===== config.mk =====
export PLATFORM = asap7
export DESIGN_NAME = uart_tx_buffered
export DESIGN_NICKNAME = d
export VERILOG_FILES = /design/src/rtl/uart_pkg.sv /design/src/rtl/uart_tx_fifo.sv /design/src/rtl/uart_tx_buffered.sv
export SDC_FILE = /design/constraint.sdc
export NUM_CORES = 1
export LEC_CHECK = 0
export BUFFER_PORTS_ARGS = -buffer_cell BUFx2_ASAP7_75t_R
export CAP_MARGIN = 20
export CELL_PAD_IN_SITES_DETAIL_PLACEMENT = 1
export CELL_PAD_IN_SITES_GLOBAL_PLACEMENT = 1
export CORE_MARGIN = 3
export CORE_UTILIZATION = 30
export CORNER = TC
export DETAILED_ROUTE_END_ITERATION = 12
export GPL_TIMING_DRIVEN = 0
export PLACE_DENSITY_LB_ADDON = 0.1
export SLEW_MARGIN = 20
export SYNTH_ARGS = -nofsm -noshare
export SYNTH_HDL_FRONTEND = slang
export SYNTH_HIERARCHICAL = 1
export SYNTH_MINIMUM_KEEP_SIZE = 0
export SYNTH_SLANG_ARGS = --single-unit
export TNS_END_PERCENT = 5

===== constraint.sdc =====
# times in ps, capacitances in fF
create_clock -name clk -period 1110 [get_ports clk]
set_input_delay 111 -clock clk [delete_from_list [all_inputs] [get_ports clk]]
set_output_delay 111 -clock clk [all_outputs]
set_load 2 [all_outputs]

===== src/rtl/uart_pkg.sv =====
// Shared UART constants: parity modes, transmitter FSM encoding, default baud divisor
// and a parity helper used by the serializer.
package uart_pkg;

  localparam int DEFAULT_CLKS_PER_BIT = 9;

  localparam int PARITY_NONE = 0;
  localparam int PARITY_ODD  = 1;
  localparam int PARITY_EVEN = 2;

  typedef enum logic [2:0] {
    S_IDLE   = 3'd0,
    S_START  = 3'd1,
    S_DATA   = 3'd2,
    S_PARITY = 3'd3,
    S_STOP   = 3'd4
  } uart_state_e;

  // Unused upper bits must be zero so they do not disturb the XOR.
  function automatic logic parity_of(input logic [8:0] data, input int mode);
    return (^data) ^ (mode == PARITY_ODD);
  endfunction

endpackage


===== src/rtl/uart_tx_fifo.sv =====
// Transmit word buffer: power-of-two ring with first-word-fall-through read data
// and a registered occupancy count.
module uart_tx_fifo #(
  parameter int W          = 8,
  parameter int DEPTH_BITS = 4
) (
  input  logic                  clk,
  input  logic                  rst,
  input  logic                  push_i,
  input  logic [W-1:0]          push_data_i,
  input  logic                  pop_i,
  output logic [W-1:0]          pop_data_o,
  output logic [DEPTH_BITS:0]   count_o
);

  localparam int                   DEPTH    = 1 << DEPTH_BITS;
  localparam logic [DEPTH_BITS:0]  CNT_FULL = (DEPTH_BITS + 1)'(DEPTH);
  localparam logic [DEPTH_BITS:0]  CNT_ONE  = (DEPTH_BITS + 1)'(1);
  localparam logic [DEPTH_BITS-1:0] PTR_ONE = DEPTH_BITS'(1);

  logic [W-1:0]          mem_q [DEPTH];
  logic [DEPTH_BITS-1:0] wr_ptr_q, wr_ptr_d;
  logic [DEPTH_BITS-1:0] rd_ptr_q, rd_ptr_d;
  logic [DEPTH_BITS:0]   count_q, count_d;
  logic                  do_push, do_pop;

  assign do_push = push_i && (count_q != CNT_FULL);
  assign do_pop  = pop_i && (count_q != '0);

  always_comb begin
    wr_ptr_d = wr_ptr_q;
    rd_ptr_d = rd_ptr_q;
    count_d  = count_q;
    if (do_push) wr_ptr_d = wr_ptr_q + PTR_ONE;
    if (do_pop)  rd_ptr_d = rd_ptr_q + PTR_ONE;
    case ({do_push, do_pop})
      2'b10:   count_d = count_q + CNT_ONE;
      2'b01:   count_d = count_q - CNT_ONE;
      default: count_d = count_q;
    endcase
  end

  always_ff @(posedge clk or posedge rst) begin
    if (rst) begin
      wr_ptr_q <= '0;
      rd_ptr_q <= '0;
      count_q  <= '0;
    end else begin
      wr_ptr_q <= wr_ptr_d;
      rd_ptr_q <= rd_ptr_d;
      count_q  <= count_d;
    end
  end

  // Storage needs no reset: the pointers and count define what is valid.
  always_ff @(posedge clk) begin
    if (do_push) mem_q[wr_ptr_q] <= push_data_i;
  end

  assign pop_data_o = mem_q[rd_ptr_q];
  assign count_o    = count_q;

endmodule


===== src/rtl/uart_tx_buffered.sv =====
// Buffered UART transmitter: valid/ready word intake into uart_tx_fifo, then a
// START/DATA/PARITY/STOP serializer with a reloading baud counter.
module uart_tx_buffered
  import uart_pkg::*;
#(
  parameter int CLKS_PER_BIT    = DEFAULT_CLKS_PER_BIT,
  parameter int DATA_BITS       = 8,
  parameter int PARITY          = PARITY_NONE,
  parameter int STOP_BITS       = 1,
  parameter int FIFO_DEPTH_BITS = 4
) (
  input  logic                       clk,
  input  logic                       rst,
  input  logic                       in_valid,
  output logic                       in_ready,
  input  logic [DATA_BITS-1:0]       in_data,
  output logic                       tx,
  output logic                       tx_bsy,
  output logic [FIFO_DEPTH_BITS:0]   fifo_count,
  output uart_state_e                dbg_state
);

  if (CLKS_PER_BIT < 2 || !(STOP_BITS == 1 || STOP_BITS == 2) || PARITY < 0 || PARITY > 2 ||
      DATA_BITS < 5 || DATA_BITS > 9) begin : g_bad_params
    $error("uart_tx_buffered: illegal parameter combination");
  end

  localparam int                       BAUD_W        = $clog2(CLKS_PER_BIT);
  localparam logic [BAUD_W-1:0]        BAUD_RELOAD   = BAUD_W'(CLKS_PER_BIT - 1);
  localparam logic [BAUD_W-1:0]        BAUD_ONE      = BAUD_W'(1);
  localparam logic [3:0]               BIT_LAST_DATA = 4'(DATA_BITS - 1);
  localparam logic [3:0]               BIT_LAST_STOP = 4'(STOP_BITS - 1);
  localparam logic [FIFO_DEPTH_BITS:0] FIFO_FULL     = (FIFO_DEPTH_BITS + 1)'(1 << FIFO_DEPTH_BITS);

  // Handshake: a word moves on a rising edge where in_valid && in_ready; in_ready
  // depends only on the registered count, and in_data must be stable while in_valid is high.
  uart_state_e              state_q, state_d;
  logic [BAUD_W-1:0]        baud_q, baud_d;
  logic [3:0]               bit_q, bit_d;
  logic [DATA_BITS-1:0]     shift_q, shift_d;
  logic                     par_q, par_d;
  logic                     tx_q, tx_d;
  logic                     avail_q;
  logic                     launch;
  logic [DATA_BITS-1:0]     fifo_data;
  logic [FIFO_DEPTH_BITS:0] fifo_cnt;

  uart_tx_fifo #(
    .W          (DATA_BITS),
    .DEPTH_BITS (FIFO_DEPTH_BITS)
  ) u_fifo (
    .clk         (clk),
    .rst         (rst),
    .push_i      (in_valid && in_ready),
    .push_data_i (in_data),
    .pop_i       (launch),
    .pop_data_o  (fifo_data),
    .count_o     (fifo_cnt)
  );

  always_comb begin
    state_d = state_q;
    baud_d  = baud_q;
    bit_d   = bit_q;
    shift_d = shift_q;
    par_d   = par_q;
    tx_d    = tx_q;
    launch  = 1'b0;
    case (state_q)
      // An idle line starts from a one-cycle-old non-empty flag, giving a fixed
      // two-edge latency from the accepting edge to the start bit.
      S_IDLE: begin
        tx_d   = 1'b1;
        launch = avail_q && (fifo_cnt != '0);
      end
      default: begin
        if (baud_q != '0) begin
          baud_d = baud_q - BAUD_ONE;
        end else begin
          baud_d = BAUD_RELOAD;
          case (state_q)
            S_START: begin
              state_d = S_DATA;
              bit_d   = '0;
              tx_d    = shift_q[0];
              shift_d = shift_q >> 1;
            end
            S_DATA: begin
              if (bit_q == BIT_LAST_DATA) begin
                bit_d = '0;
                if (PARITY != PARITY_NONE) begin
                  state_d = S_PARITY;
                  tx_d    = par_q;
                end else begin
                  state_d = S_STOP;
                  tx_d    = 1'b1;
                end
              end else begin
                bit_d   = bit_q + 4'd1;
                tx_d    = shift_q[0];
                shift_d = shift_q >> 1;
              end
            end
            S_PARITY: begin
              state_d = S_STOP;
              bit_d   = '0;
              tx_d    = 1'b1;
            end
            S_STOP: begin
              if (bit_q != BIT_LAST_STOP) begin
                bit_d = bit_q + 4'd1;
                tx_d  = 1'b1;
              end else if (fifo_cnt != '0) begin
                launch = 1'b1;
              end else begin
                state_d = S_IDLE;
                bit_d   = '0;
                baud_d  = '0;
                tx_d    = 1'b1;
              end
            end
            default: state_d = S_IDLE;
          endcase
        end
      end
    endcase
    if (launch) begin
      state_d = S_START;
      tx_d    = 1'b0;
      shift_d = fifo_data;
      par_d   = parity_of(9'(fifo_data), PARITY);
      baud_d  = BAUD_RELOAD;
      bit_d   = '0;
    end
  end

  always_ff @(posedge clk or posedge rst) begin
    if (rst) begin
      state_q <= S_IDLE;
      baud_q  <= '0;
      bit_q   <= '0;
      shift_q <= '0;
      par_q   <= 1'b0;
      tx_q    <= 1'b1;
      avail_q <= 1'b0;
    end else begin
      state_q <= state_d;
      baud_q  <= baud_d;
      bit_q   <= bit_d;
      shift_q <= shift_d;
      par_q   <= par_d;
      tx_q    <= tx_d;
      avail_q <= (fifo_cnt != '0);
    end
  end

  assign tx         = tx_q;
  assign fifo_count = fifo_cnt;
  assign in_ready   = (fifo_cnt != FIFO_FULL);
  assign tx_bsy     = (state_q != S_IDLE) || (fifo_cnt != '0);
  assign dbg_state  = state_q;

endmodule

==> results.json, run 1 <==
{
  "cts-buffers-inserted": 17,
  "antenna_left": 0,
  "tightest_slew_ps": 200,
  "syn-cell-area_um2": 121,
  "core_um2": 395,
  "rsz0062_at_grt": "no",
  "dp_cells": 1175,
  "rr_endpoint": "u_fifo/count_o[3]",
  "syn-instance-count": 976,
  "layout_common_cells": "INVx1, AO21x1, DFFHQNx1",
  "grt_usage_pct": 6.39,
  "place_hpwl_um": 2590,
  "drtIter0Drc": 243,
  "post-route-util_pct": 33.8,
  "hold_viol_final": 0,
  "max_freq_mhz": 1830,
  "ys_seq_area_share_pct": 41.5,
  "syn_avg_cell_area_um2": 0.124,
  "min_period_ps": 546,
  "drive_gt1_share_pct": 24.2,
  "cpMaxStageDelayCell": "DFFASRHQNx1",
  "maxCapViolCount": 0,
  "n_antenna_cell": 0,
  "critPathMaxStageDelay_ps": 75,
  "cp.buffers_inverters": 4,
  "htreeDepth": 4,
  "grt_first_pass_wirelength_um": 5150,
  "required_ps": 1183,
  "gp_congestion": 0.573,
  "ir_drop_mv": 1.25,
  "clockRootBuffer": "BUFx4",
  "clock-sinks": 162,
  "reg2regPathDepth": 15,
  "leakagePower_nw": 115,
  "critPathCaptureType": "register",
  "synth_seq_cells": 162,
  "rows": 73,
  "final_net_count": 1061,
  "cp_max_fo": 8,
  "vias": 8969,
  "insertion_delay_ps": 94,
  "dr.pass1.iters": 4,
  "grt_max_degree": 22,
  "setup-violations-final": 0,
  "cts-hold-fix-buffers": 0,
  "critical_path_class": "register to register",
  "syn_to_final_growth_pct": 10.4,
  "cts_tree": "built",
  "path_cells": "INVx1 > OR5x1 > BUFx6f > AND2x2 > OAI21x1 > INVx2 > OA21x2 > AND2x2 > FAx1 > INVx1 > FAx1 > NAND2x1 > OA221x2 > AO31x2 > XNOR2x2",
  "start_kind": "register",
  "regToRegStartpoint": "u_fifo/count_o[2]",
  "top_layer": "M5",
  "stdcell_count": 1207,
  "cts_resized": 0,
  "p_per_area_nw_per_um2": 5780,
  "drv_slew": 0,
  "portBuffers": 21,
  "die_y_um": 26.1,
  "yosys.area.top_type": "DFFHQNx1",
  "grt_pass1_vias": 8020,
  "avgViaCountPerCell": 7.43,
  "clk_pin_slew_ps": 17,
  "fillers": 2307,
  "status": "complete, no violations",
  "wl_m3_um": 1650,
  "synth_area_leaders": "DFFHQNx1, DFFASRHQNx1, AO21x1, AND3x1, NAND2x1",
  "relSlewSlack_pct": 37.5,
  "yosysTopAreaCellShare_pct": 30.9,
  "critPathCapture": "u_fifo/count_o[3]",
  "postCtsSetupBuffers": 0,
  "crit_family": "simple AND/OR/NAND/NOR gates",
  "die_area_um2": 680,
  "dieWidth_um": 26.1,
  "drc": 0,
  "ys_types": 42,
  "r2r_setup_slack_ps": 564,
  "wl_per_cell_um": 2.97,
  "final_cell_area_um2": 133,
  "fin_crit_sh_pct": 49.1,
  "hp-class": "primary input to asynchronous set/reset pin",
  "cts_buffer_depth": 2,
  "tns_ps": 0,
  "start_util_pct": 30.6,
  "cp.depth": 15,
  "grt-ovfl-total": 0,
  "placed_cell_area_um2": 128,
  "wl_um": 3580,
  "clock_skew_ps": 7.36,
  "synth_ff_type": "DFFHQNx1",
  "io_pins": 22,
  "cp.arrival_ps": 618,
  "wl_m4_um": 195,
  "async_flop_share_pct": 21.0,
  "startpoint": "u_fifo/count_o[2]",
  "m2_length_um": 1670,
  "ys_warn_count": 33,
  "final_common_cell": "INVx1"
}
==> worst register-to-register path: cells and delay by family, from the launching register on <==
family          cells  stage delay, ps
compound gates      4             105
xor+xnor            1              28
fa+ha+maj           2              81
buf+inv             4             117
flops               1              75
simple gates        4             121
==> flip-flops by register name, indices dropped and copies added (netlist names) <==
register	flops
u_fifo/mem_q	128
shift_q	8
u_fifo/count_o	5
baud_q	4
bit_q	4
u_fifo/rd_ptr_q	4
u_fifo/wr_ptr_q	4
dbg_state	3
avail_q	1
tx	1
==> through the flow <==
stage	hold WS (ps)	power, W	setup WS [ps]
final	44.0	0.000772	564
after global routing	38.6	0.000800	540
after CTS	42.3	0.000776	560
after detailed placement	57.2	0.000614	568
after global placement	57.3	0.000613	570
after floorplan	55.1	0.000564	608
==> cell type report <==
cell class	count	area (um2)	area share, %
Tap cell	146	4.26	3.19
Tie cell	34	1.49	1.11
Timing Repair Buffer	21	1.53	1.15
Inverter	163	7.17	5.37
Sequential cell	162	50.2	37.6
Multi-Input combinational cell	577	57.6	43.2
Clock buffer	23	4.61	3.45
Buffer	72	5.76	4.31
Clock inverter	9	0.816	0.612
==> metal layers <==
layer / up-vias / GRT usage (%)
M1: 3419 / -
M2: 5200 / 15.6
M3: 305 / 12.0
M4: 45 / 2.05
M5: 0 / 1.49
M6: 0 / 0
M7: - / 0
==> cell families after synthesis <==
kind of cell / after synthesis / synth area share, %
AO/OA/AOI/OAI: 286 / 25.5
other: 2 / 0.0724
XOR/XNOR: 9 / 1.19
buffers and inverters: 235 / 10.7
AND/OR/NAND/NOR: 279 / 20.6
flip-flops: 162 / 41.5
adder cells (fa/ha/maj): 3 / 0.446
==> worst min path at each step <==
| stage | slack (ps) | startpoint | depth (start not counted) | endpoint |
|---|---|---|---|---|
| floorplan | 55 | shift_q[1] | 1 | shift_q[1] |
| global placement | 57 | shift_q[6] | 1 | shift_q[6] |
| detailed placement | 57 | shift_q[1] | 1 | shift_q[1] |
| CTS | 42 | rst | 2 | u_fifo/count_o[0] |
| global route | 39 | rst | 2 | u_fifo/rd_ptr_q[2] |
| finish | 44 | rst | 2 | u_fifo/rd_ptr_q[2] |
==> power breakdown <==
group	switching (W)	total, W	internal (W)
clock network	0.0000735	0.000163	0.0000898
logic	0.000146	0.000274	0.000128
registers	0.0000410	0.000335	0.000294
total	0.000260	0.000772	0.000512
==> cell usage after synthesis (5+ instances only) <==
master	n
INVx1	160
AO21x1	140
DFFHQNx1	128
AND3x1	123
NAND2x1	91
OA211x2	67
BUFx2	61
DFFASRHQNx1	34
AND2x2	23
AOI21x1	23
OA33x2	16
AND4x1	11
NOR2x1	9
OR3x1	9
OAI22x1	8
AOI22x1	7
BUFx3	7
OAI21x1	7
XNOR2x2	7
AOI211x1	5
(Power assumes the default switching activity.)
==> run 2, diff against run 1 <==
- clock period: 1110 -> 545 ps (I/O delays scaled with it)
==> run 2 against run 1 <==
- register-to-register slack got worse by 540 ps
- routed wire length rose by 0.20%
- count of clock-buffer cells in the layout did not move
- core utilization rose by 0.21 points
- critical path depth did not move
- combinational power rose by 100%
- global-route usage barely moved
- sequential power rose by 100%
- total power rose by 100%
- fmax rose by 3.9%
- worst setup slack got worse by 540 ps
==> results.json, run 2 (synthesized netlist as in run 1, its figures left out) <==
{
  "final_net_count": 1071,
  "largest_register_ffs": 128,
  "core_um2": 395,
  "cp.arrival_ps": 610,
  "rows": 73,
  "insertion_delay_ps": 95,
  "antenna_left": 0,
  "cts_tree": "built",
  "setup-violations-final": 0,
  "wl_um": 3590,
  "p_per_area_nw_per_um2": 11700,
  "io_pins": 22,
  "p_int_w": 0.00104,
  "drtIter0Drc": 237,
  "place_hpwl_um": 2590,
  "grt_max_degree": 22,
  "p_sw_share_pct": 33.7,
  "p_switching_w": 0.000531,
  "drv_slew": 0,
  "leakagePower_nw": 116,
  "clk_pin_slew_ps": 17,
  "portBuffers": 21,
  "cts_buffer_depth": 2,
  "relSlewSlack_pct": 37.3,
  "min_period_ps": 525,
  "gp_congestion": 0.573,
  "clock_skew_ps": 7.67,
  "final_cell_area_um2": 134,
  "fillers": 2316,
  "crit_family": "buffers and inverters",
  "m2_length_um": 1660,
  "cp.buffers_inverters": 5,
  "max_freq_mhz": 1900,
  "maxCapViolCount": 0,
  "die_area_um2": 680,
  "status": "complete, no violations",
  "wl_m4_um": 193,
  "tightest_slew_ps": 201,
  "ir_drop_mv": 2.54,
  "start_kind": "register",
  "vias": 8948,
  "grt_usage_pct": 6.39,
  "dieWidth_um": 26.1,
  "hp-class": "primary input to register",
  "drc": 0,
  "top_register": "u_fifo/mem_q",
  "top_layer": "M5",
  "start_util_pct": 30.6,
  "drive_gt1_share_pct": 25.1,
  "avgViaCountPerCell": 7.35,
  "hold_viol_final": 0,
  "grt_pass1_vias": 8026,
  "required_ps": 630,
  "critical_path_class": "register to register",
  "dr.pass1.iters": 4,
  "combPwrFrac_pct": 35.6,
  "n_antenna_cell": 0,
  "dp_cells": 1175,
  "wl_m3_um": 1660,
  "final_common_cell": "INVx1",
  "critPathMaxStageDelay_ps": 73,
  "tns_ps": 0,
  "wl_per_cell_um": 2.95,
  "cpMaxStageDelayCell": "DFFASRHQNx1",
  "fin_ws_ps": 19.8,
  "clock-sinks": 162,
  "die_y_um": 26.1,
  "critPathCaptureType": "register",
  "grt_first_pass_wirelength_um": 5160,
  "stdcell_count": 1217,
  "cts-buffers-inserted": 17,
  "p_clk_share_pct": 21.1,
  "grt-ovfl-total": 0,
  "path_cells": "INVx1 > OR5x1 > BUFx6f > AND2x2 > OAI21x1 > INVx3 > OA21x2 > AND2x2 > FAx1 > INVx1 > FAx1 > BUFx3 > OA221x2 > AO31x2 > XNOR2x2",
  "p_seq_share_pct": 43.3,
  "layout_common_cells": "INVx1, AO21x1, DFFHQNx1",
  "place_ws_ps": 3.22,
  "syn_to_final_growth_pct": 11.1,
  "clockRootBuffer": "BUFx4",
  "power_w": 0.00158,
  "htreeDepth": 4,
  "placed_cell_area_um2": 128,
  "fin_crit_sh_pct": 96.4,
  "cp_max_fo": 6,
  "rsz0062_at_grt": "no"
}
run 2: cell count changes in the layout (fill, tap and decap cells not counted), sizes merged:
cell / before / now
BUF: 116 / 126
run 2: worst paths after layout:
path	start	cells after the start	slack [ps]	to
max	u_fifo/count_o[1]	15	20	u_fifo/count_o[3]
min	in_data[0]	3	9	u_fifo/mem_q[4][0]
max reg2reg	u_fifo/count_o[1]	15	20	u_fifo/count_o[3]
min reg2reg	shift_q[3]	1	57	shift_q[3]
max in group asynchronous	rst	4	421	tx
min in group asynchronous	rst	4	21	u_fifo/rd_ptr_q[2]
run 2: power by group through the flow:
stage	Clock, W	Combinational (W)	Sequential [W]
after floorplan	0	0.000466	0.000683
after global placement	0	0.000554	0.000695
after detailed placement	0	0.000556	0.000695
after CTS	0.000338	0.000561	0.000683
after global routing	0.000350	0.000594	0.000690
final	0.000332	0.000561	0.000682
run 2: worst min-delay path: cells and delay by family:
family,cells,cell delay (ps)
AND/OR/NAND/NOR,1,20
buffers and inverters,1,25
AO/OA/AOI/OAI,1,17
run 2: repair_timing:
action	in CTS	in global routing
pin swaps	1	1
hold buffers	2	4
setup endpoints to repair	1	1
cloned	0	0
hold endpoints to repair	14	16
setup buffers	1	3
resized for setup	1	3
run 2: metrics by stage:
step / hold slack (ps) / utilization [%]
after CTS: 0.0909 / 33.9
final: 9.25 / 34.0
after detailed placement: 57.2 / 32.4
after floorplan: 55.1 / -
after global placement: 57.3 / 32.4
after global routing: 0.292 / 34.0
run 2: final cells by class:
type	instances	area (um2)	share of cell area (%)
Multi-Input combinational cell	577	57.6	42.9
Sequential cell	162	50.2	37.4
Inverter	163	7.23	5.38
Buffer	72	5.76	4.29
Clock buffer	23	4.61	3.43
Tap cell	146	4.26	3.17
Timing Repair Buffer	31	2.32	1.73
Tie cell	34	1.49	1.11
Clock inverter	9	0.816	0.608
run 2: metal layers:
layer  up-vias  track usage (%)
M4          48             2.04
M1        3439                -
M6           0                0
M3         291             12.0
M7           -                0
M2        5170             15.6
M5           0             1.49
==> run 3, diff against run 2 <==
- CORE_MARGIN: 3 -> 2
==> run 3 against run 2 <==
- combinational power is essentially flat
- global-route usage grew 0.95 points
- worst setup slack lost 1.3 ps
- sequential power is essentially flat
- die area shrank 15%
- fmax shrank 0.25%
- cell area grew 0.14%
- largest power group unchanged
==> results.json, run 3 (synthesized netlist as in run 1, its figures left out) <==
{
  "required_ps": 615,
  "rsz0062_at_grt": "no",
  "min_period_ps": 527,
  "clockRootBuffer": "BUFx4",
  "drtIter0Drc": 242,
  "max_freq_mhz": 1900,
  "place_hpwl_um": 2550,
  "die_y_um": 24.1,
  "cp.arrival_ps": 597,
  "wl_m4_um": 160,
  "die_area_um2": 580,
  "cts-buffers-inserted": 17,
  "critical_path_class": "register to register",
  "syn_to_final_growth_pct": 11.3,
  "grt_usage_pct": 7.34,
  "insertion_delay_ps": 91,
  "wl_per_cell_um": 2.91,
  "htreeDepth": 4,
  "p_clk_share_pct": 21.6,
  "antenna_left": 0,
  "critPathMaxStageDelay_ps": 54,
  "p_per_area_nw_per_um2": 11800,
  "grt_max_degree": 22,
  "setup-violations-final": 0,
  "clock_skew_ps": 6.21,
  "critPathCaptureType": "register",
  "reg2regPathDepth": 16,
  "start_kind": "register",
  "final_net_count": 1068,
  "wl_um": 3540,
  "maxCapViolCount": 0,
  "rr_endpoint": "u_fifo/count_o[3]",
  "p_sw_share_pct": 33.4,
  "cts_buffer_depth": 2,
  "hold_viol_final": 0,
  "cp_max_fo": 7,
  "ir_drop_mv": 2.57,
  "startpoint": "u_fifo/count_o[4]",
  "clock-sinks": 162,
  "cts_tree": "built",
  "wl_m3_um": 1630,
  "p_int_w": 0.00105,
  "fin_crit_sh_pct": 96.6,
  "dieWidth_um": 24.1,
  "p_seq_share_pct": 43.2,
  "largest_register_ffs": 128,
  "grt_pass1_vias": 8010,
  "rows": 73,
  "p_switching_w": 0.000528,
  "leakagePower_nw": 116,
  "r2r_setup_slack_ps": 18,
  "combPwrFrac_pct": 35.3,
  "m2_length_um": 1680,
  "drive_gt1_share_pct": 25.0,
  "cpMaxStageDelayCell": "DFFASRHQNx1",
  "tightest_slew_ps": 206,
  "final_common_cell": "INVx1",
  "fillers": 2335,
  "core_um2": 394,
  "io_pins": 22,
  "dr.pass1.iters": 5,
  "grt-ovfl-total": 0,
  "finalHoldWorstSlack_ps": 7.31,
  "clk_pin_slew_ps": 17,
  "n_antenna_cell": 0,
  "portBuffers": 21,
  "path_cells": "BUFx2 > INVx3 > OR5x1 > BUFx6f > AND2x2 > OAI21x1 > INVx3 > OA21x2 > AND2x2 > FAx1 > INVx1 > FAx1 > BUFx3 > OA221x2 > AO31x2 > XNOR2x2",
  "drv_slew": 0,
  "relSlewSlack_pct": 35.5,
  "grt_first_pass_wirelength_um": 5090,
  "avgViaCountPerCell": 7.34,
  "status": "complete, no violations",
  "vias": 8913,
  "drc": 0,
  "tns_ps": 0,
  "hp-class": "primary input to asynchronous set/reset pin",
  "regToRegStartpoint": "u_fifo/count_o[4]",
  "top_register": "u_fifo/mem_q",
  "gp_congestion": 0.567,
  "start_util_pct": 30.7,
  "layout_common_cells": "INVx1, AO21x1, DFFHQNx1"
}
## run 3: cell count changes in the layout (fill, tap and decap cells not counted), sizes merged
cell | previous run | this run
BUF | 126 | 124
CKINVDC | 0 | 1
INV | 172 | 170
## run 3: routing by layer
metal,vias to the layer above,global-route usage [%],share of wire (%)
M1,3433,-,-
M2,5143,18.5,47
M3,296,13.7,46
M4,41,1.54,4.5
M5,0,2.12,1.8
M6,0,0,0
M7,-,0,0
## run 3: worst max-delay path by stage
stage,to
finish,u_fifo/count_o[3]
CTS,u_fifo/count_o[3]
detailed placement,u_fifo/count_o[3]
global placement,u_fifo/count_o[3]
global route,u_fifo/count_o[3]
floorplan,u_fifo/count_o[3]
## run 3: critical path, delay by kind of cell (launching register included)
kind                       cells  cell delay [ps]
AOI/OAI and AO/OA              4               88
xor gates and xnor gates       1               23
adders and majority gates      2               79
buffers and inverters          6              155
DFF                            1               54
and+or+nand+nor                3              102
## run 3: final cells by class
cell class | count | area [um2] | share of cell area, %
plain buffers | 72 | 5.76 | 4.28
repair buffers | 28 | 2.11 | 1.57
inverters | 163 | 7.25 | 5.39
flip-flops and latches | 162 | 50.2 | 37.3
clock buffers | 24 | 4.87 | 3.62
clock inverters | 8 | 0.933 | 0.694
tie cells | 34 | 1.49 | 1.11
multi-input cells | 577 | 57.6 | 42.9
well taps | 146 | 4.26 | 3.16
## run 3: repair_timing
action | CTS | global route
pin swaps | 1 | 1
hold endpoints to repair | 13 | 1
hold buffers | 1 | 1
gates resized for setup | 1 | 4
setup buffers | 1 | 4
setup endpoints to repair | 1 | 1
## run 3: power by group through the flow
stage | Sequential, W | Clock [W] | Combinational, W
3_3_place_gp | 0.000695 | 0 | 0.000551
3_5_place_dp | 0.000695 | 0 | 0.000552
2_1_floorplan | 0.000683 | 0 | 0.000466
4_1_cts | 0.000683 | 0.000348 | 0.000557
6_report | 0.000682 | 0.000341 | 0.000558
5_1_grt | 0.000690 | 0.000359 | 0.000588
## run 3: metrics by stage
step	instance area, um2	util [%]	std cells	total power [W]	setup WS, ps
after CTS	134	34.0	1209	0.00159	1.36
after floorplan	122	-	1008	0.00115	43.1
after detailed placement	128	32.5	1175	0.00125	2.00
final	135	34.2	1214	0.00158	18.5
after global placement	128	32.5	1175	0.00125	4.07
after global routing	135	34.2	1214	0.00164	0.0264
